The PDK used here is IHP SG13G2 with a modified .lib file: the timing, capacitance and power values were changed, while the .lef, .gds and wire RC files are unchanged. All results below are for the modified .lib, and differ from what the original PDK gives.

**src/rtl/sr_drv_pkg.sv**
```systemverilog
// Shared types and command encoding for the SR flip-flop driver.
// A command is the {S,R} pair driven to the flop for one cycle.
package sr_drv_pkg;

  typedef enum logic [1:0] {
    ST_IDLE   = 2'd0,
    ST_DRIVE  = 2'd1,
    ST_SETTLE = 2'd2,
    ST_CHECK  = 2'd3
  } state_t;

  localparam logic [1:0] CMD_HOLD    = 2'b00;
  localparam logic [1:0] CMD_RESET   = 2'b01;
  localparam logic [1:0] CMD_SET     = 2'b10;
  localparam logic [1:0] CMD_INVALID = 2'b11;

  // Move the flop only when the target differs from its believed state.
  function automatic logic [1:0] encode_cmd(input logic tgt, input logic q);
    if (tgt == q) return CMD_HOLD;
    return tgt ? CMD_SET : CMD_RESET;
  endfunction

endpackage

```
**src/rtl/sr_tgt_fifo.sv**
```systemverilog
// 1-bit synchronous FIFO holding pending target Q values.
// Pointers carry one extra wrap bit to tell full from empty.
module sr_tgt_fifo #(
  parameter int DEPTH = 4
) (
  input  logic clk,
  input  logic rst,
  input  logic push,
  input  logic pop,
  input  logic din,
  output logic dout,
  output logic full,
  output logic empty
);

  localparam int AW = $clog2(DEPTH);

  logic          mem [DEPTH];
  logic [AW:0]   wr_ptr;
  logic [AW:0]   rd_ptr;

  assign empty = (wr_ptr == rd_ptr);
  assign full  = (wr_ptr[AW] != rd_ptr[AW]) && (wr_ptr[AW-1:0] == rd_ptr[AW-1:0]);
  assign dout  = mem[rd_ptr[AW-1:0]];

  always_ff @(posedge clk or negedge rst) begin
    if (!rst) begin
      wr_ptr <= '0;
      rd_ptr <= '0;
    end else begin
      if (push && !full)  wr_ptr <= wr_ptr + 1'b1;
      if (pop  && !empty) rd_ptr <= rd_ptr + 1'b1;
    end
  end

  // Storage is data only; stale entries are unreachable after reset.
  always_ff @(posedge clk) begin
    if (push && !full) mem[wr_ptr[AW-1:0]] <= din;
  end

endmodule

```
**src/rtl/sr_ff_driver.sv**
```systemverilog
// Drives an SR flop from a stream of target Q values and checks Q after
// a settle window; S and R are registered and never both high.
module sr_ff_driver
  import sr_drv_pkg::*;
#(
  parameter int DEPTH  = 4,
  parameter int SETTLE = 1,
  parameter int CNT_W  = 8
) (
  input  logic             clk,
  input  logic             rst,
  input  logic             tgt_valid,
  input  logic             tgt_data,
  output logic             tgt_ready,
  output logic             S,
  output logic             R,
  input  logic             q_fb,
  output logic             busy,
  output logic             done,
  output logic             mismatch,
  output logic [CNT_W-1:0] err_cnt
);

  localparam int SC_W = (SETTLE > 1) ? $clog2(SETTLE) : 1;

  state_t            state;
  logic [1:0]        cmd;
  logic              q_model;
  logic              cur_tgt;
  logic [SC_W-1:0]   settle_cnt;

  logic              fifo_dout;
  logic              fifo_full;
  logic              fifo_empty;
  logic              push;
  logic              pop;

  function automatic logic [CNT_W-1:0] sat_inc(input logic [CNT_W-1:0] v);
    return (&v) ? v : v + 1'b1;
  endfunction

  assign tgt_ready = !fifo_full;
  assign push      = tgt_valid && tgt_ready;
  assign pop       = ((state == ST_IDLE) || (state == ST_CHECK)) && !fifo_empty;

  sr_tgt_fifo #(.DEPTH(DEPTH)) u_fifo (
    .clk   (clk),
    .rst   (rst),
    .push  (push),
    .pop   (pop),
    .din   (tgt_data),
    .dout  (fifo_dout),
    .full  (fifo_full),
    .empty (fifo_empty)
  );

  assign S        = cmd[1];
  assign R        = cmd[0];
  assign busy     = (state != ST_IDLE) || !fifo_empty;
  assign done     = (state == ST_CHECK);
  assign mismatch = done && (q_fb != cur_tgt);

  // The command is registered on the edge that enters DRIVE, so it is
  // visible for exactly the DRIVE cycle. From CHECK, q_fb is the fresh
  // flop state that q_model is about to take.
  always_ff @(posedge clk or negedge rst) begin
    if (!rst) begin
      state      <= ST_IDLE;
      cmd        <= CMD_HOLD;
      q_model    <= 1'b0;
      err_cnt    <= '0;
      settle_cnt <= '0;
    end else begin
      cmd <= CMD_HOLD;
      case (state)
        ST_IDLE: begin
          if (!fifo_empty) begin
            state <= ST_DRIVE;
            cmd   <= encode_cmd(fifo_dout, q_model);
          end
        end
        ST_DRIVE: begin
          settle_cnt <= '0;
          state      <= (SETTLE > 0) ? ST_SETTLE : ST_CHECK;
        end
        ST_SETTLE: begin
          if (int'(settle_cnt) >= SETTLE - 1) state <= ST_CHECK;
          else                                settle_cnt <= settle_cnt + 1'b1;
        end
        ST_CHECK: begin
          q_model <= q_fb;
          if (q_fb != cur_tgt) err_cnt <= sat_inc(err_cnt);
          if (!fifo_empty) begin
            state <= ST_DRIVE;
            cmd   <= encode_cmd(fifo_dout, q_fb);
          end else begin
            state <= ST_IDLE;
          end
        end
        default: state <= ST_IDLE;
      endcase
    end
  end

  always_ff @(posedge clk) begin
    if (pop) cur_tgt <= fifo_dout;
  end

  a_no_invalid_cmd: assert property (@(posedge clk) disable iff (!rst) cmd != CMD_INVALID);

endmodule

```
**config.mk**
```make
export PLATFORM = ihp-sg13g2
export DESIGN_NAME = sr_ff_driver
export DESIGN_NICKNAME = d
export VERILOG_FILES = /design/src/rtl/sr_drv_pkg.sv /design/src/rtl/sr_tgt_fifo.sv /design/src/rtl/sr_ff_driver.sv
export SDC_FILE = /design/constraint.sdc
export NUM_CORES = 1
export LEC_CHECK = 0
export ABC_CLOCK_PERIOD_IN_PS = 800
export BUFFER_PORTS_ARGS = -buffer_cell sg13g2_buf_2
export CAP_MARGIN = 20
export CORE_MARGIN = 17
export CORE_UTILIZATION = 50
export DETAILED_ROUTE_END_ITERATION = 10
export LIB_FILES = /design/modified/sg13g2_stdcell_typ_1p20V_25C.lib
export PLACE_DENSITY = 0.86
export SKIP_CTS_REPAIR_TIMING = 1
export SLEW_MARGIN = 20
export SYNTH_ARGS = -nofsm -noshare
export SYNTH_HDL_FRONTEND = slang
export SYNTH_SLANG_ARGS = --single-unit
```
**constraint.sdc**
```tcl
create_clock -name clk -period 0.8 [get_ports clk]
set_input_delay 0.12 -clock clk [delete_from_list [all_inputs] [get_ports clk]]
set_output_delay 0.12 -clock clk [all_outputs]
set_load 0.01 [all_outputs]
```
**ihp-sg13g2_excerpts/config.mk**
```make
# Excerpt of ihp-sg13g2/config.mk
# The design's config.mk overrides what is set with ?=.
export DONT_USE_CELLS += \
sg13g2_lgcp_1 \
sg13g2_sighold \
sg13g2_slgcp_1 \
sg13g2_dfrbp_2
export CORE_MARGIN ?= 17.5
export PLACE_DENSITY ?= 0.65
export MIN_ROUTING_LAYER    ?= Metal2
export MAX_ROUTING_LAYER    ?= Metal5
```
**ihp-sg13g2_excerpts/tech.lef**
```lef
# Excerpt of ihp-sg13g2/lef/sg13g2_tech.lef
LAYER Metal2
  TYPE ROUTING ;
  DIRECTION VERTICAL ;
  PITCH 0.48 ;
  WIDTH 0.20 ;
END Metal2
LAYER Metal3
  TYPE ROUTING ;
  DIRECTION HORIZONTAL ;
  PITCH 0.42 ;
  WIDTH 0.20 ;
END Metal3
LAYER Metal4
  TYPE ROUTING ;
  DIRECTION VERTICAL ;
  PITCH 0.48 ;
  WIDTH 0.20 ;
END Metal4
LAYER Metal5
  TYPE ROUTING ;
  DIRECTION HORIZONTAL ;
  PITCH 0.42 ;
  WIDTH 0.20 ;
END Metal5
# Excerpt of ihp-sg13g2/lef/sg13g2_stdcell.lef
SITE CoreSite
  CLASS CORE ;
  SIZE 0.48 BY 3.78 ;
END CoreSite
```
**ihp-sg13g2_excerpts/setRC.tcl**
```tcl
# Excerpt of ihp-sg13g2/setRC.tcl
# Resistance in kohm and capacitance in pF, per um of wire. Final timing uses extracted values instead.
set_layer_rc -layer Metal2 -resistance 2.53519E-03 -capacitance 1.69121E-04
set_layer_rc -layer Metal3 -resistance 1.54329E-03 -capacitance 1.82832E-04
set_layer_rc -layer Metal4 -resistance 6.31424E-04 -capacitance 1.66454E-04
set_layer_rc -layer Metal5 -resistance 6.84051E-04 -capacitance 8.57431E-05
set_wire_rc -signal -resistance 2.07259E-03 -capacitance 1.73072E-04
set_wire_rc -clock -resistance 2.48603E-03 -capacitance 1.44812E-04
```
**ihp-sg13g2_excerpts/modified/cells.lib**
```liberty
/* modified .lib (not the original values) */
/* Excerpt of the modified library that the flow read. It holds, for a selection of cell families,
   the type with the most instances after synthesis of run 1. Some cells of the worst setup path
   after layout of run 1 are included. Some of that path's arcs have their delay table, with only
   the index points near the path's slews and loads. Further tables are examples, with their first
   few index points only. Everything else is left out. */
/* /design/modified/sg13g2_stdcell_typ_1p20V_25C.lib (modified) */
library (sg13g2_stdcell_typ_1p20V_25C) {
  delay_model : table_lookup;
  capacitive_load_unit (1,pf);
  leakage_power_unit : "1pW";
  time_unit : "1ns";
  voltage_unit : "1V";
  input_threshold_pct_fall : 50;
  input_threshold_pct_rise : 50;
  nom_voltage : 1.2;
  output_threshold_pct_fall : 50;
  output_threshold_pct_rise : 50;
  slew_lower_threshold_pct_fall : 20;
  slew_lower_threshold_pct_rise : 20;
  slew_upper_threshold_pct_fall : 80;
  slew_upper_threshold_pct_rise : 80;
  power_lut_template (POWER_7x7ds1) {
    variable_1 : input_transition_time;
    variable_2 : total_output_net_capacitance;
  }
  lu_table_template (TIMING_DELAY_7x7ds1) {
    variable_1 : input_net_transition;
    variable_2 : total_output_net_capacitance;
  }
  power_lut_template (passive_POWER_7x1ds1) {
    variable_1 : input_transition_time;
  }
  cell (sg13g2_a21oi_1) {
    area : 9.072;
    cell_leakage_power : 92.7264;
    pin (Y) {
      direction : "output";
      function : "!((A1*A2)+B1)";
      timing () {
        related_pin : "A1";
        timing_sense : negative_unate;
        timing_type : combinational;
        cell_rise (TIMING_DELAY_7x7ds1) {
          index_1 ("0.0186, 0.0966, 0.174");
          index_2 ("0.001, 0.0234, 0.039");
          values ( \
            "0.0281461, 0.107222, 0.161242", \
            "0.0435887, 0.126697, 0.180971", \
            "0.052042, 0.143071, 0.198036" \
          );
        }
      }
    }
    pin (A1) {
      direction : "input";
      capacitance : 0.0022303;
      rise_capacitance : 0.00220958;
      fall_capacitance : 0.00225102;
    }
    pin (A2) {
      direction : "input";
      capacitance : 0.00225662;
      rise_capacitance : 0.00229091;
      fall_capacitance : 0.00222234;
    }
    pin (B1) {
      direction : "input";
      capacitance : 0.00212993;
      rise_capacitance : 0.00218211;
      fall_capacitance : 0.00207776;
    }
  }
  cell (sg13g2_and4_2) {
    area : 16.3296;
    cell_leakage_power : 197.106;
    pin (X) {
      direction : "output";
      function : "(A*B*C*D)";
      timing () {
        related_pin : "A";
        timing_sense : positive_unate;
        timing_type : combinational;
        cell_rise (TIMING_DELAY_7x7ds1) {
          index_1 ("0.0186, 0.0966");
          index_2 ("0.001, 0.0468");
          values ( \
            "0.0739804, 0.125724", \
            "0.0905975, 0.142455" \
          );
        }
      }
    }
    pin (A) {
      direction : "input";
      capacitance : 0.00227872;
      rise_capacitance : 0.00227035;
      fall_capacitance : 0.0022871;
    }
    pin (B) {
      direction : "input";
      capacitance : 0.00239288;
      rise_capacitance : 0.00243045;
      fall_capacitance : 0.00235531;
    }
    pin (C) {
      direction : "input";
      capacitance : 0.00239077;
      rise_capacitance : 0.00243724;
      fall_capacitance : 0.00234431;
    }
    pin (D) {
      direction : "input";
      capacitance : 0.00239722;
      rise_capacitance : 0.00245271;
      fall_capacitance : 0.00234172;
    }
  }
  cell (sg13g2_buf_2) {
    area : 9.072;
    pin (X) {
      direction : "output";
      function : "A";
      timing () {
        related_pin : "A";
        timing_sense : positive_unate;
        timing_type : combinational;
        cell_fall (TIMING_DELAY_7x7ds1) {
          index_1 ("0.0966, 0.174");
          index_2 ("0.001, 0.0468");
          values ( \
            "0.0827294, 0.136127", \
            "0.103005, 0.158021" \
          );
        }
      }
    }
    pin (A) {
      direction : "input";
      capacitance : 0.00201683;
      rise_capacitance : 0.00205051;
      fall_capacitance : 0.00198315;
    }
  }
  cell (sg13g2_buf_8) {
    area : 23.5872;
    cell_leakage_power : 554.152;
    pin (X) {
      direction : "output";
      function : "A";
    }
    pin (A) {
      direction : "input";
      capacitance : 0.00659565;
      rise_capacitance : 0.00670581;
      fall_capacitance : 0.00648549;
    }
  }
  cell (sg13g2_dfrbpq_1) {
    area : 48.9888;
    cell_leakage_power : 260.363;
    pin (Q) {
      direction : "output";
      function : "IQ";
      timing () {
        related_pin : "CLK";
        timing_sense : non_unate;
        timing_type : rising_edge;
        cell_rise (TIMING_DELAY_7x7ds1) {
          index_1 ("0.0186, 0.0966");
          index_2 ("0.0234, 0.039");
          values ( \
            "0.110778, 0.132436", \
            "0.129851, 0.151567" \
          );
        }
      }
    }
    pin (CLK) {
      direction : "input";
      capacitance : 0.00204956;
      rise_capacitance : 0.00219732;
      fall_capacitance : 0.00187718;
      internal_power () {
        rise_power (passive_POWER_7x1ds1) {
          index_1 ("0.0186, 0.0966");
          values ( \
            "0.0134771, 0.0130058" \
          );
        }
      }
    }
    pin (D) {
      direction : "input";
      capacitance : 0.00105052;
      rise_capacitance : 0.00104305;
      fall_capacitance : 0.00105799;
    }
    pin (RESET_B) {
      direction : "input";
      capacitance : 0.00376413;
      rise_capacitance : 0.00377148;
      fall_capacitance : 0.003758;
    }
    ff (IQ,IQN) {
      clear : "RESET_B'";
      clocked_on : "CLK";
      next_state : "D";
    }
  }
  cell (sg13g2_inv_1) {
    area : 5.4432;
    cell_leakage_power : 31.5016;
    pin (Y) {
      direction : "output";
      function : "!(A)";
      timing () {
        related_pin : "A";
        timing_sense : negative_unate;
        timing_type : combinational;
        cell_rise (TIMING_DELAY_7x7ds1) {
          index_1 ("0.0186, 0.0966");
          index_2 ("0.001, 0.0234");
          values ( \
            "0.0193308, 0.0798031", \
            "0.0374434, 0.119736" \
          );
        }
      }
    }
    pin (A) {
      direction : "input";
      capacitance : 0.00260938;
      rise_capacitance : 0.00265647;
      fall_capacitance : 0.0025623;
    }
  }
  cell (sg13g2_mux2_1) {
    area : 18.144;
    cell_leakage_power : 133.023;
    pin (X) {
      direction : "output";
      function : "(!S*A0)+(S*A1)";
      timing () {
        related_pin : "A0";
        timing_sense : positive_unate;
        timing_type : combinational;
        cell_rise (TIMING_DELAY_7x7ds1) {
          index_1 ("0.0186, 0.0966");
          index_2 ("0.001, 0.0234, 0.039");
          values ( \
            "0.0466575, 0.0883638, 0.114579", \
            "0.0676308, 0.109534, 0.135806" \
          );
        }
      }
      internal_power () {
        related_pin : "S";
        rise_power (POWER_7x7ds1) {
          index_1 ("0.0186, 0.0966, 0.174");
          index_2 ("0.001, 0.0234");
          values ( \
            "0.0118906, 0.0123892", \
            "0.0117709, 0.0122442", \
            "0.01173, 0.0121106" \
          );
        }
      }
    }
    pin (A0) {
      direction : "input";
      capacitance : 0.00205761;
      rise_capacitance : 0.00208903;
      fall_capacitance : 0.00202618;
    }
    pin (A1) {
      direction : "input";
      capacitance : 0.00213461;
      rise_capacitance : 0.00216591;
      fall_capacitance : 0.00210332;
    }
    pin (S) {
      direction : "input";
      capacitance : 0.00373723;
      rise_capacitance : 0.00377148;
      fall_capacitance : 0.00370298;
    }
  }
  cell (sg13g2_nand2_1) {
    area : 7.2576;
    cell_leakage_power : 48.7474;
    pin (Y) {
      direction : "output";
      function : "!(A*B)";
    }
    pin (A) {
      direction : "input";
      capacitance : 0.0026262;
      rise_capacitance : 0.00266415;
      fall_capacitance : 0.00258824;
    }
    pin (B) {
      direction : "input";
      capacitance : 0.00271009;
      rise_capacitance : 0.00281739;
      fall_capacitance : 0.00260278;
    }
  }
  cell (sg13g2_nand3_1) {
    area : 9.072;
    pin (Y) {
      direction : "output";
      function : "!(A*B*C)";
      timing () {
        related_pin : "B";
        timing_sense : negative_unate;
        timing_type : combinational;
        cell_fall (TIMING_DELAY_7x7ds1) {
          index_1 ("0.0186, 0.0966");
          index_2 ("0.001, 0.0234, 0.039, 0.0648");
          values ( \
            "0.0319889, 0.113186, 0.168986, 0.261245", \
            "0.0475805, 0.133839, 0.189921, 0.282289" \
          );
        }
      }
    }
    pin (A) {
      direction : "input";
      capacitance : 0.00262059;
      rise_capacitance : 0.00265332;
      fall_capacitance : 0.00258786;
    }
    pin (B) {
      direction : "input";
      capacitance : 0.00273864;
      rise_capacitance : 0.00283457;
      fall_capacitance : 0.0026427;
    }
    pin (C) {
      direction : "input";
      capacitance : 0.00271104;
      rise_capacitance : 0.00282123;
      fall_capacitance : 0.00260086;
    }
  }
  cell (sg13g2_nor2_1) {
    area : 7.2576;
    cell_leakage_power : 54.7295;
    pin (Y) {
      direction : "output";
      function : "!(A+B)";
      timing () {
        related_pin : "A";
        timing_sense : negative_unate;
        timing_type : combinational;
        cell_rise (TIMING_DELAY_7x7ds1) {
          index_1 ("0.0186, 0.0966, 0.174");
          index_2 ("0.001, 0.0234, 0.039");
          values ( \
            "0.0285246, 0.117584, 0.178633", \
            "0.0446152, 0.138747, 0.200002", \
            "0.0533582, 0.157213, 0.21925" \
          );
        }
      }
    }
    pin (A) {
      direction : "input";
      capacitance : 0.00228051;
      rise_capacitance : 0.00225914;
      fall_capacitance : 0.00230189;
    }
    pin (B) {
      direction : "input";
      capacitance : 0.00218929;
      rise_capacitance : 0.00224458;
      fall_capacitance : 0.00213401;
    }
  }
  cell (sg13g2_o21ai_1) {
    area : 9.072;
    cell_leakage_power : 60.7872;
    pin (Y) {
      direction : "output";
      function : "!((A1+A2)*B1)";
      timing () {
        related_pin : "A1";
        timing_sense : negative_unate;
        timing_type : combinational;
        cell_rise (TIMING_DELAY_7x7ds1) {
          index_1 ("0.0186, 0.0966");
          index_2 ("0.001, 0.0234");
          values ( \
            "0.0380997, 0.127467", \
            "0.0543485, 0.145938" \
          );
        }
      }
    }
    pin (A1) {
      direction : "input";
      capacitance : 0.00259609;
      rise_capacitance : 0.00266742;
      fall_capacitance : 0.00252477;
    }
    pin (A2) {
      direction : "input";
      capacitance : 0.00257226;
      rise_capacitance : 0.00271621;
      fall_capacitance : 0.00242832;
    }
    pin (B1) {
      direction : "input";
      capacitance : 0.00247142;
      rise_capacitance : 0.00254071;
      fall_capacitance : 0.00240212;
    }
  }
  cell (sg13g2_tiehi) {
    area : 7.2576;
    cell_leakage_power : 36.001;
    pin (L_HI) {
      direction : "output";
      function : "1";
    }
  }
  cell (sg13g2_xnor2_1) {
    area : 14.5152;
    cell_leakage_power : 103.227;
    pin (Y) {
      direction : "output";
      function : "!(A^B)";
      timing () {
        related_pin : "A";
        timing_sense : non_unate;
        timing_type : combinational;
        cell_rise (TIMING_DELAY_7x7ds1) {
          index_1 ("0.0186, 0.0966");
          index_2 ("0.001, 0.0234");
          values ( \
            "0.0331816, 0.113713", \
            "0.0499821, 0.133336" \
          );
        }
      }
      internal_power () {
        related_pin : "B";
        rise_power (POWER_7x7ds1) {
          index_1 ("0.0186, 0.0966, 0.174");
          index_2 ("0.001, 0.0234");
          values ( \
            "0.00660237, 0.00657493", \
            "0.0063225, 0.00645335", \
            "0.00632713, 0.00646492" \
          );
        }
      }
    }
    pin (A) {
      direction : "input";
      capacitance : 0.00528448;
      rise_capacitance : 0.00531568;
      fall_capacitance : 0.00525328;
    }
    pin (B) {
      direction : "input";
      capacitance : 0.00478301;
      rise_capacitance : 0.00480303;
      fall_capacitance : 0.00476299;
    }
  }
}
```
(results with the modified .lib)
## Word level (Yosys, flattened, before mapping)

Memory sizes are Yosys's and may differ from the RTL's.
Index checks and enable logic that the tools add are counted.

- Add/subtract/negate cells: 3
- Eq/ne operators: 10
- Mux-type cells: 19
- Bitwise gates (word level): 1
- Reduce and logical (&&, ||, !) cells: 14

Operator list:

| operator | number |
|---|---|
| $mux 2 | 8 |
| $mux 1 | 9 |
| $add 8x1->8 const B | 1 |
| $pmux 2 s4 | 1 |
| $reduce_and 8->1 | 1 |
| $add 3x1->3 const B | 2 |
| $logic_and 1x1->1 | 6 |
| $eq 2x2->1 const B | 2 |
| $pmux 2 s2 | 1 |
| $eq 3x3->1 | 1 |
| $reduce_and 3->1 | 1 |
| $eq 1x1->1 | 2 |
| $eq 2x1->1 const B | 1 |
| $eq 2x2->1 | 1 |
| $logic_not 1->1 | 2 |
| $logic_not 2->1 | 1 |
| $logic_or 1x1->1 | 2 |
| $ne 1x1->1 | 2 |
| $ne 2x2->1 const B | 1 |
| $reduce_bool 2->1 | 1 |
| $not 1->1 | 1 |

- Register bits after elaboration: 20
- Bits in writable memories: 4
- Input port bits: 5
- Output and inout port bits: 14
- Word-level logic and storage cells: 55
- Memories kept: 1

Memory list:

| memory | depth | bits a word | read ports | clocked after memory_dff | wr ports | line | RTL |
|---|---|---|---|---|---|---|---|
| u_fifo.mem | 4 | 1 | 1 | 0 | 1 | sr_tgt_fifo.sv:18 | `logic mem [DEPTH];` |

## Longest topological paths before layout

Gate-level depths: netlist of run 1.
An unclocked memory read counts as a cell.

- Depth after elaboration: 8
- Gate-level depth with buffers: 6
- Depth with buffers taken out: 4

## Modules after synthesis

From an unflattened synthesis of run 1, not the netlist that was laid out.

- Cell total of the unflattened synthesis: 129
- Area, all modules: 2367.7 sq um

Modules (own cells, without submodules):

| module | times used | cells each | area each (sq um) | seq. area each (sq um) |
|---|---|---|---|---|
| sr_ff_driver | 1 | 71 | 1290.0 | 685.8 |
| sr_tgt_fifo | 1 | 58 | 1077.8 | 489.9 |

## Worst setup path after synthesis of run 1

No wires, ideal clock.

- Kind: register to register
- From: register u_fifo.rd_ptr[0]
- To: memory u_fifo.mem[3]
- Library setup time: 0.058 ns
- Arrival time: 0.466 ns
- Data required time: 0.742 ns
- Setup slack: 0.276 ns
- Stages on the path, launching flop included: 7
- Path buffers: 2
- Period minus slack after synthesis: 0.524 ns
- Path through: dfrbpq_1 -> buf_8 -> xnor2_1 -> nand3_1 -> buf_8 -> and4_2 -> mux2_1

- Longest elaborated chain between the ends: 7

RTL lines:

| element | line | RTL |
|---|---|---|
| from (decl) | sr_tgt_fifo.sv:20 | `logic [AW:0] rd_ptr;` |
| from (signal assigned) | sr_tgt_fifo.sv:32 | `if (pop && !empty) rd_ptr <= rd_ptr + 1'b1;` |
| $eq 2x2->1 (*) | sr_tgt_fifo.sv:23 | `assign full = (wr_ptr[AW] != rd_ptr[AW]) && (wr_ptr[AW-1:0] == rd_ptr[AW-1:0]);` |
| $logic_and 1x1->1 (*) | sr_tgt_fifo.sv:23 |  |
| $logic_not 1->1 (*) | sr_ff_driver.sv:42 | `assign tgt_ready = !fifo_full;` |
| named net tgt_ready | sr_ff_driver.sv:14 | `output logic tgt_ready,` |
| $logic_and 1x1->1 | sr_ff_driver.sv:43 | `assign push = tgt_valid && tgt_ready;` |
| $logic_and 1x1->1 (*) | sr_tgt_fifo.sv:38 | `if (push && !full) mem[wr_ptr[AW-1:0]] <= din;` |
| $mux 1 (*) | sr_tgt_fifo.sv:38 |  |
| $mux 1 (implied by the code) (*) | sr_tgt_fifo.sv:38 |  |
| to (decl) | sr_tgt_fifo.sv:18 |  |

The timed path passes the listed nets; every way through them passes the cells marked *.

## Final worst setup path of run 1

- From: register u_fifo.rd_ptr[0]
- To: output tgt_ready

- Longest elaborated chain between the ends: 3

RTL lines:

| element | line |
|---|---|
| $eq 2x2->1 | sr_tgt_fifo.sv:23 |
| $logic_and 1x1->1 | sr_tgt_fifo.sv:23 |
| $logic_not 1->1 | sr_ff_driver.sv:42 |
| to (decl) | sr_ff_driver.sv:14 |

Every way passes these cells.

## Use of the excerpt's cells after synthesis of run 1

Cells by type:

| library cell | number | total area (sq um) |
|---|---|---|
| dfrbpq_1 | 24 | 1175.7 |
| xnor2_1 | 10 | 145.2 |
| mux2_1 | 8 | 145.2 |
| inv_1 | 8 | 43.5 |
| nand2_1 | 7 | 50.8 |
| nand3_1 | 6 | 54.4 |
| nor2_1 | 5 | 36.3 |
| a21oi_1 | 4 | 36.3 |
| buf_8 | 3 | 70.8 |
| o21ai_1 | 2 | 18.1 |
| and4_2 | 1 | 16.3 |
| buf_2 | 1 | 9.1 |
| tiehi | 1 | 7.3 |
| types not in the excerpt (12) | 24 | 306.6 |
| total | 104 | 2115.6 |

## Slew, load and delay along the final worst setup path of run 1

With extracted wires. A load is pins plus wire; the timer also models wire resistance, so a delay can differ from the table's value at that load.

- Kind: register to output
- Clock arrival at the launching flip-flop: 0.1468 ns

Arcs:

| library cell | arc | edges | wire delay to the input (ns) | slew at the input (ns) | load capacitance (pF) | cell delay (ns) |
|---|---|---|---|---|---|---|
| dfrbpq_1 | CLK to Q | rise to rise | 0.0000 | 0.0457 | 0.0321 | 0.1292 |
| xnor2_1 | A to Y | rise to rise | 0.0005 | 0.0679 | 0.0081 | 0.0700 |
| nand3_1 | B to Y | rise to fall | 0.0000 | 0.0599 | 0.0257 | 0.1319 |
| buf_2 | A to X | fall to fall | 0.0004 | 0.1363 | 0.0122 | 0.1063 |

- Arrival time: 0.5854 ns
- Data required time: 0.6800 ns
- Setup slack: 0.0946 ns

(results with the modified .lib)
==> results of run 1 <==
==> kinds of logic (layout without fill, tap and decap cells) <==
family                    after synthesis  count (layout)  share of synthesized area (%)
buffers and inverters                  12              34                          5.832
other                                   1               5                         0.3431
muxes                                   9               9                          8.662
and+or+nand+nor                        37              37                          16.90
DFF                                    24              24                          55.58
AOI/OAI and AO/OA                       7               7                          3.086
xor gates and xnor gates               14              14                          9.606
==> state kept, by name, indices dropped and copies added (netlist names) <==
signal	cells
u_fifo.mem	4
cmd	2
u_fifo.rd_ptr	3
q_model	1
u_fifo.wr_ptr	3
cur_tgt	1
state	2
err_cnt	8
==> metrics by stage <==
step / std cells / hold slack [ns] / area, µm² / power, mW
floorplan: 108 / 0.1295 / 2145 / 4.381
global placement: 125 / 0.1359 / 2250 / 4.577
detailed placement: 125 / 0.1357 / 2250 / 4.673
CTS: 130 / 0.09554 / 2295 / 4.958
global route: 130 / 0.08325 / 2295 / 5.211
finish: 130 / 0.09932 / 2295 / 4.918
==> layout make-up <==
type	instances	area [µm²]
Fill cell	197	1595
Sequential cell	24	1176
Multi-Input combinational cell	67	809.2
Timing Repair Buffer	21	185.1
Clock buffer	5	45.36
Inverter	8	43.55
Tie cell	5	36.29
==> path summary, 6_finish.rpt <==
check,from,end,slack [ns]
setup / recovery,u_fifo.rd_ptr[0]$_DFFE_PN0P_,tgt_ready,0.09
hold reg to reg,u_fifo.wr_ptr[2]$_DFFE_PN0P_,u_fifo.wr_ptr[2]$_DFFE_PN0P_,0.14
setup reg to reg,u_fifo.rd_ptr[0]$_DFFE_PN0P_,cur_tgt$_DFFE_PP_,0.24
hold / removal,rst,u_fifo.rd_ptr[1]$_DFFE_PN0P_,0.1
max in group asynchronous,rst,u_fifo.wr_ptr[1]$_DFFE_PN0P_,0.52
min in group clk,tgt_data,u_fifo.mem[3]$_DFFE_PP_,0.10
==> placed cells by master (no fill, tap or decap) <==
cell type / netlist / final
and3_1: 1 / 1
nor3_1: 3 / 3
mux4_1: 1 / 1
tiehi: 1 / 5
xor2_1: 4 / 4
nor4_2: 1 / 1
nor2b_1: 1 / 1
nor4_1: 2 / 2
mux2_1: 8 / 8
and4_1: 1 / 1
a22oi_1: 1 / 1
buf_2: 1 / 23
nand3_1: 6 / 6
nand2b_1: 4 / 4
dfrbpq_1: 24 / 24
nor2_1: 5 / 5
a21oi_1: 4 / 4
nand3b_1: 1 / 1
buf_1: 0 / 3
xnor2_1: 10 / 10
and4_2: 1 / 1
o21ai_1: 2 / 2
nand4_1: 4 / 4
nand2_1: 7 / 7
inv_1: 8 / 8
==> per-layer routing <==
metal | part of all wire [%] | GRT usage [%] | vias to the layer above
Metal3 | 37 | 5.979 | 7
Metal5 | 0 | 0 | -
Metal2 | 61 | 13.36 | 328
Metal4 | 1.5 | 0.1524 | 0
Metal1 | - | - | 421
==> power groups by stage <==
| stage | sequential (mW) | clock (mW) | combinational [mW] |
|---|---|---|---|
| final | 3.23 | 0.288 | 1.40 |
| after global routing | 3.28 | 0.360 | 1.57 |
| after CTS | 3.23 | 0.305 | 1.42 |
| after detailed placement | 3.26 | 0 | 1.41 |
| after global placement | 3.24 | 0 | 1.34 |
| after floorplan | 3.20 | 0 | 1.18 |
==> flow_metrics.py, run 1 <==
metrics = {
    "timing": {
        "worst_pin_slew_ns": 0.1531,
        "fin_crit_sh_pct": 88.17,
        "skew_ns": 0.002116,
        "max_freq_mhz": 1418,
        "slew_violations": 0,
        "fanout_violations": 0,
        "finalWorstSetupSlack_ns": 0.09465,
        "slew_headroom_pct": 93.89,
        "setup_violations": 0,
        "rsz0062_at_grt": "no",
        "fin_setup_tns_ns": 0,
        "period_needed_ns": 0.7054,
        "hold_viol": 0,
    },
    "clocking": {
        "clock_sinks": 24,
        "clk_pin_slew_ns": 0.05,
        "root_buffer": "buf_2",
        "htree_levels": 2,
        "cts_tree": "done",
        "clk_latency_ns": 0.15,
        "clk_path_buf_depth": 2,
        "cts_made_buffers": 5,
    },
    "die": {
        "dieArea_um2": 9810,
        "ios": 19,
        "num_rows": 16,
        "die_h_um": 99.05,
        "taps": 0,
        "coreArea_um2": 3890,
        "chipWidth_um": 99.05,
        "start_util_pct": 54.38,
    },
    "drt": {
        "drc": 0,
        "wl_per_cell_um": 22.57,
        "route.layer.metal2.wl_um": 1790,
        "wl_metal4_um": 43,
        "num_vias": 756,
        "drtAntennaViolNets": 0,
        "metal3_length_um": 1100,
        "drt-vias-per-instance": 5.815,
        "drtIter0Drc": 55,
        "dr.pass1.iters": 4,
        "wl_um": 2934,
    },
    "finish": {
        "syn2layout_area_growth_pct": 8.491,
        "drive_gt1_share_pct": 19.23,
        "final_core_util_pct": 59.00,
        "nets": 137,
        "n_antenna_cell": 0,
    },
    "critical_path": {
        "crit_arrival_ns": 0.59,
        "crit_family": "flip-flops",
        "required_ns": 0.68,
        "cpMaxStageDelayCell": "dfrbpq_1",
        "critPathKind": "register to output pin",
        "cp-start-kind": "register",
        "crit_path_end_kind": "output pin",
        "max_stage_delay_ns": 0.13,
        "cp_max_fo": 7,
        "crit_cells": 3,
        "r2r_cells": 5,
        "cp_num_buf_inv": 1,
        "crit_chain": "xnor2_1 -> nand3_1 -> buf_2",
    },
    "yosys": {
        "yosys-top-cells-count": "24 x dfrbpq_1, 10 x xnor2_1, 8 x inv_1, 8 x mux2_1, 7 x nand2_1",
        "synth_most_common_cell": "dfrbpq_1",
        "synth_cell_types": 25,
        "yosysWarnings": 1,
        "synth-seq-cells": 24,
        "synthTopCellsByArea": "dfrbpq_1 56%, mux2_1 6.9%, xnor2_1 6.9%",
        "yosys_most_used_dff": "dfrbpq_1",
        "syn-cell-area_um2": 2116,
        "seq_area_frac_synth_pct": 55.58,
        "syn_area_per_cell_um2": 20.34,
        "synth_top_area_share_pct": 55.58,
        "synth_top_area_cell": "dfrbpq_1",
        "syn_inst": 104,
    },
    "global_route": {
        "grt_pass1_wl_um": 4816,
        "grt_pass1_vias": 791,
        "grt_max_degree": 9,
        "grt_use_total_pct": 4.633,
        "grt-ovfl-total": 0,
        "antenna_found_initial": 0,
    },
    "min_path": {
        "hold_path_class": "input port to async pin",
    },
    "job": {
        "cap_violations": 0,
    },
    "placed_design": {
        "dp_hpwl_um": 2388,
        "pre_cts_slack_ns": 0.2169,
        "io_buffers": 18,
        "gp_congestion": 0.4578,
    },
    "power": {
        "ir_worst_vdd_mv": 20.57,
        "swShare_pct": 22.28,
        "power.share.sequential_pct": 65.7,
        "intPower_mw": 3.822,
        "power_per_cell_area_nw_per_um2": 2143,
        "switching_power_mw": 1.096,
        "leakagePower_nw": 68.53,
        "power_frac_clock_pct": 5.9,
        "combPwrFrac_pct": 28.5,
    },
    "status": {
        "status": "finished clean",
    },
}
No activity file was read; power rests on OpenSTA's default activity.
==> inputs of run 2 (changes only) <==
--- a/config.mk
+++ b/config.mk
@@ -15,3 +15,2 @@
 export PLACE_DENSITY = 0.86
-export SKIP_CTS_REPAIR_TIMING = 1
 export SLEW_MARGIN = 20
==> constraint.sdc (replaced) <==
create_clock -name clk -period 0.8 [get_ports clk]
set_input_delay 0.16 -clock clk [delete_from_list [all_inputs] [get_ports clk]]
set_output_delay 0.16 -clock clk [all_outputs]
set_load 0.01 [all_outputs]
(results with the modified .lib)
==> flow_metrics.py, run 2 (synthesis results as in run 1) <==
metrics = {
    "timing": {
        "fanout_violations": 0,
        "skew_ns": 0.003783,
        "worst_pin_slew_ns": 0.1396,
        "fin_crit_sh_pct": 91.02,
        "slew_violations": 0,
        "setup_violations": 0,
        "finalWorstSetupSlack_ns": 0.07182,
        "hold_viol": 0,
        "slew_headroom_pct": 94.43,
        "max_freq_mhz": 1373,
        "holdWs_ns": 0.1397,
        "period_needed_ns": 0.7282,
    },
    "placed_design": {
        "dp_hpwl_um": 2376,
        "io_buffers": 18,
        "place_inst": 126,
        "pre_cts_slack_ns": 0.1638,
        "gp_congestion": 0.4713,
    },
    "power": {
        "ir_worst_vdd_mv": 17.71,
        "power_per_cell_area_nw_per_um2": 2128,
        "leakagePower_nw": 67.38,
        "finalPower_mw": 4.985,
    },
    "clocking": {
        "ctsHoldBuffers": 0,
        "cts_tree": "done",
        "clk_path_buf_depth": 2,
        "clock_sinks": 24,
        "root_buffer": "buf_2",
        "htree_levels": 2,
        "clk_pin_slew_ns": 0.04,
        "clk_latency_ns": 0.15,
        "cts_made_buffers": 5,
    },
    "global_route": {
        "grt_use_total_pct": 4.699,
        "grt_pass1_vias": 767,
        "grt_pass1_wl_um": 4874,
        "antenna_found_initial": 0,
        "grt_max_degree": 8,
        "grt-ovfl-total": 0,
    },
    "drt": {
        "num_vias": 765,
        "drc": 0,
        "wl_um": 2987,
        "drtIter0Drc": 38,
        "metal3_length_um": 1093,
        "wl_metal4_um": 80,
        "drt-vias-per-instance": 5.625,
        "dr.pass1.iters": 4,
        "route.layer.metal2.wl_um": 1813,
        "drtAntennaViolNets": 0,
        "wl_per_cell_um": 21.96,
    },
    "finish": {
        "drive_gt1_share_pct": 19.12,
        "fin_cells": 136,
        "final_core_util_pct": 60.21,
        "nets": 143,
        "final_cell_mix": "24 x dfrbpq_1, 23 x buf_2, 10 x xnor2_1",
        "largest_reg_flops": 8,
        "final_common_cell": "dfrbpq_1",
        "n_antenna_cell": 0,
        "largest_register": "err_cnt",
        "fill_cells": 195,
        "syn2layout_area_growth_pct": 10.72,
    },
    "critical_path": {
        "max_stage_delay_ns": 0.13,
        "required_ns": 0.64,
        "crit_path_end_kind": "output pin",
        "rrSetupSlack_ns": 0.24,
        "crit_chain": "xnor2_1 -> nand3b_1 -> nor2_2 -> nand2b_1 -> buf_2",
        "cp-endpoint": "busy",
        "cp-start-kind": "register",
        "cp_max_fo": 6,
        "r2r_start": "u_fifo.wr_ptr[0]$_DFFE_PN0P_",
        "r2r_end": "cur_tgt$_DFFE_PP_",
        "r2r_cells": 5,
        "startpoint": "u_fifo.wr_ptr[0]$_DFFE_PN0P_",
        "critPathKind": "register to output pin",
        "cpMaxStageDelayCell": "dfrbpq_1",
        "crit_arrival_ns": 0.57,
    },
    "die": {
        "num_rows": 16,
        "coreArea_um2": 3890,
        "die_h_um": 99.05,
        "chipWidth_um": 99.05,
        "ios": 19,
        "dieArea_um2": 9810,
        "taps": 0,
        "start_util_pct": 54.38,
    },
    "min_path": {
        "hold_path_class": "input port to async pin",
    },
    "job": {
        "cap_violations": 0,
    },
    "status": {
        "status": "finished clean",
    },
}
==> run 2: changes by cell type in the layout (fill, tap and decap cells not counted), sizes merged <==
cell | previous run | this run
buf | 26 | 32
==> run 2: how the worst min path moves through the flow <==
stage                                       startpoint  depth (start not counted)  slack, ns                           end
after floorplan           u_fifo.wr_ptr[2]$_DFFE_PN0P_                          1       0.13  u_fifo.wr_ptr[2]$_DFFE_PN0P_
after global placement    u_fifo.wr_ptr[2]$_DFFE_PN0P_                          1       0.14  u_fifo.wr_ptr[2]$_DFFE_PN0P_
after detailed placement  u_fifo.wr_ptr[2]$_DFFE_PN0P_                          1       0.14  u_fifo.wr_ptr[2]$_DFFE_PN0P_
after CTS                                          rst                          1       0.13  u_fifo.wr_ptr[0]$_DFFE_PN0P_
after global routing                               rst                          1       0.12  u_fifo.wr_ptr[2]$_DFFE_PN0P_
final                                              rst                          1       0.14  u_fifo.wr_ptr[0]$_DFFE_PN0P_
==> run 2: layer usage <==
metal / part of all wire [%] / track usage, % / vias up
Metal5: 0 / 0 / -
Metal4: 2.7 / 0 / 0
Metal3: 37 / 6.286 / 22
Metal2: 61 / 13.41 / 306
Metal1: - / - / 437
==> run 2: worst max-delay path, delay by kind of cell, from the launching register on <==
family | cells | cell delay (ns)
xor gates and xnor gates | 1 | 0.06
buffers and inverters | 1 | 0.07
DFF | 1 | 0.13
and+or+nand+nor | 3 | 0.17
==> run 2: area by class of cell <==
class,instances,area (µm²),share of cell area (%)
Clock buffer,5,45.36,1.936
Sequential cell,24,1176,50.19
Timing Repair Buffer,27,228.6,9.760
Tie cell,5,36.29,1.549
Inverter,8,43.55,1.859
Multi-Input combinational cell,67,812.9,34.70
==> run 2: stage by stage <==
step	area (µm²)	setup TNS [ns]
after floorplan	2145	0
after global routing	2342	-0.0003530
after detailed placement	2257	0
final	2342	0
after global placement	2257	0
after CTS	2302	0
==> run 2: timing repair <==
| item | 4_1_cts | 5_1_grt |
|---|---|---|
| setup endpoints to repair | 0 | 2 |
| gates resized for setup | 0 | 1 |
| setup buffers | 0 | 5 |
==> run 2: power breakdown <==
group | internal, mW | total, mW | switching (mW)
Combinational | 0.818 | 1.45 | 0.635
Sequential | 2.94 | 3.24 | 0.293
Clock | 0.107 | 0.296 | 0.189
==> inputs of run 3 (changes only) <==
Settings changed: MAX_ROUTING_LAYER set to Metal4.
(results with the modified .lib)
==> flow_metrics.py, run 3 (synthesis results as in run 1) <==
metrics = {
    "status": {
        "status": "finished clean",
    },
    "placed_design": {
        "io_buffers": 18,
        "gp_congestion": 0.5809,
        "pre_cts_slack_ns": 0.1638,
        "dp_hpwl_um": 2376,
        "place_area_um2": 2257,
    },
    "drt": {
        "drt-vias-per-instance": 5.801,
        "drtIter0Drc": 34,
        "drc": 0,
        "num_vias": 789,
        "wl_um": 2992,
        "dr.pass1.iters": 4,
        "wl_per_cell_um": 22.00,
        "drtAntennaViolNets": 0,
    },
    "die": {
        "coreArea_um2": 3890,
        "dieArea_um2": 9810,
        "taps": 0,
        "start_util_pct": 54.38,
        "ios": 19,
        "die_h_um": 99.05,
        "chipWidth_um": 99.05,
        "num_rows": 16,
    },
    "timing": {
        "fin_crit_sh_pct": 91.08,
        "fin_setup_tns_ns": 0,
        "fanout_violations": 0,
        "slew_headroom_pct": 94.44,
        "worst_pin_slew_ns": 0.1395,
        "setup_violations": 0,
        "max_freq_mhz": 1372,
        "skew_ns": 0.005775,
        "period_needed_ns": 0.7286,
        "slew_violations": 0,
        "hold_viol": 0,
        "finalWorstSetupSlack_ns": 0.07135,
    },
    "critical_path": {
        "crit_path_end_kind": "output pin",
        "crit_chain": "xnor2_1 -> nand3b_1 -> nor2_2 -> nand2b_1 -> buf_2",
        "max_stage_delay_ns": 0.13,
        "crit_arrival_ns": 0.57,
        "required_ns": 0.64,
        "rrSetupSlack_ns": 0.24,
        "crit_cells": 5,
        "crit_family": "simple AND/OR/NAND/NOR gates",
        "cp-start-kind": "register",
        "cpMaxStageDelayCell": "dfrbpq_1",
        "r2r_start": "u_fifo.wr_ptr[0]$_DFFE_PN0P_",
        "r2r_end": "u_fifo.mem[3]$_DFFE_PP_",
        "critPathKind": "register to output pin",
        "r2r_cells": 5,
        "cp_num_buf_inv": 1,
        "cp_max_fo": 6,
    },
    "power": {
        "ir_worst_vdd_mv": 17.65,
        "swShare_pct": 22.33,
        "power_per_cell_area_nw_per_um2": 2127,
        "leakagePower_nw": 67.38,
        "power_frac_clock_pct": 5.9,
        "switching_power_mw": 1.112,
        "intPower_mw": 3.869,
        "power.share.sequential_pct": 65.0,
        "combPwrFrac_pct": 29.1,
    },
    "finish": {
        "nets": 143,
        "final_common_cell": "dfrbpq_1",
        "fill_cells": 195,
        "drive_gt1_share_pct": 19.12,
        "final_core_util_pct": 60.21,
        "syn2layout_area_growth_pct": 10.72,
        "n_antenna_cell": 0,
        "largest_reg_flops": 8,
        "final_cell_mix": "24 x dfrbpq_1, 23 x buf_2, 10 x xnor2_1",
        "final_area_um2": 2342,
        "largest_register": "err_cnt",
    },
    "clocking": {
        "htree_levels": 2,
        "root_buffer": "buf_2",
        "cts_tree": "done",
        "clk_path_buf_depth": 2,
        "clk_pin_slew_ns": 0.04,
        "cts_made_buffers": 5,
        "clock_sinks": 24,
        "ctsHoldBuffers": 0,
        "clk_latency_ns": 0.16,
    },
    "global_route": {
        "grt_pass1_vias": 770,
        "antenna_found_initial": 0,
        "grt_max_degree": 8,
        "grt-ovfl-total": 0,
        "grt_pass1_wl_um": 4888,
        "grt_use_total_pct": 6.585,
    },
    "job": {
        "cap_violations": 0,
    },
    "min_path": {
        "hold_path_class": "input port to async pin",
    },
}
==> run 3: worst reg2reg max path, delay by kind of cell, from the launching register on <==
kind	cells	stage delay [ns]
DFF	1	0.13
buffers and inverters	1	0.08
muxes	1	0.07
and+or+nand+nor	2	0.16
xor gates and xnor gates	1	0.06
==> run 3: repair_timing <==
| action | CTS | global route |
|---|---|---|
| setup endpoints to repair | 0 | 2 |
| resized for setup | 0 | 1 |
| setup buffers | 0 | 5 |
==> run 3: cell type report <==
type	instances	area, µm²	area share (%)
Sequential cell	24	1176	50.19
Multi-Input combinational cell	67	812.9	34.70
Timing Repair Buffer	27	228.6	9.760
Clock buffer	5	45.36	1.936
Inverter	8	43.55	1.859
Tie cell	5	36.29	1.549
==> run 3: metrics by stage <==
step	hold slack, ns	total power, mW	std cells
5_1_grt	0.1186	5.276	136
3_3_place_gp	0.1372	4.573	126
3_5_place_dp	0.1361	4.664	126
2_1_floorplan	0.1295	4.381	108
4_1_cts	0.1349	4.954	131
6_report	0.1381	4.981	136
==> run 3: worst max path at each step <==
stage                                       from                      to
floorplan           u_fifo.rd_ptr[0]$_DFFE_PN0P_                    busy
global placement                            q_fb  err_cnt[6]$_DFFE_PN0P_
detailed placement                          q_fb  err_cnt[6]$_DFFE_PN0P_
CTS                 u_fifo.wr_ptr[0]$_DFFE_PN0P_               tgt_ready
global route        u_fifo.wr_ptr[0]$_DFFE_PN0P_                    busy
finish              u_fifo.wr_ptr[0]$_DFFE_PN0P_                    busy
==> run 3: power groups by stage <==
| stage | Sequential, mW | Combinational [mW] | Clock, mW |
|---|---|---|---|
| final | 3.24 | 1.45 | 0.296 |
| after global routing | 3.30 | 1.62 | 0.351 |
| after CTS | 3.24 | 1.40 | 0.311 |
| after detailed placement | 3.27 | 1.39 | 0 |
| after global placement | 3.24 | 1.34 | 0 |
| after floorplan | 3.20 | 1.18 | 0 |
==> run 3: metal layers <==
layer / GRT usage (%) / routed length (µm) / up-vias
Metal5: - / 0 / -
Metal2: 13.57 / 1694 / 318
Metal1: - / - / 437
Metal4: 0 / 178 / 0
Metal3: 6.286 / 1119 / 34
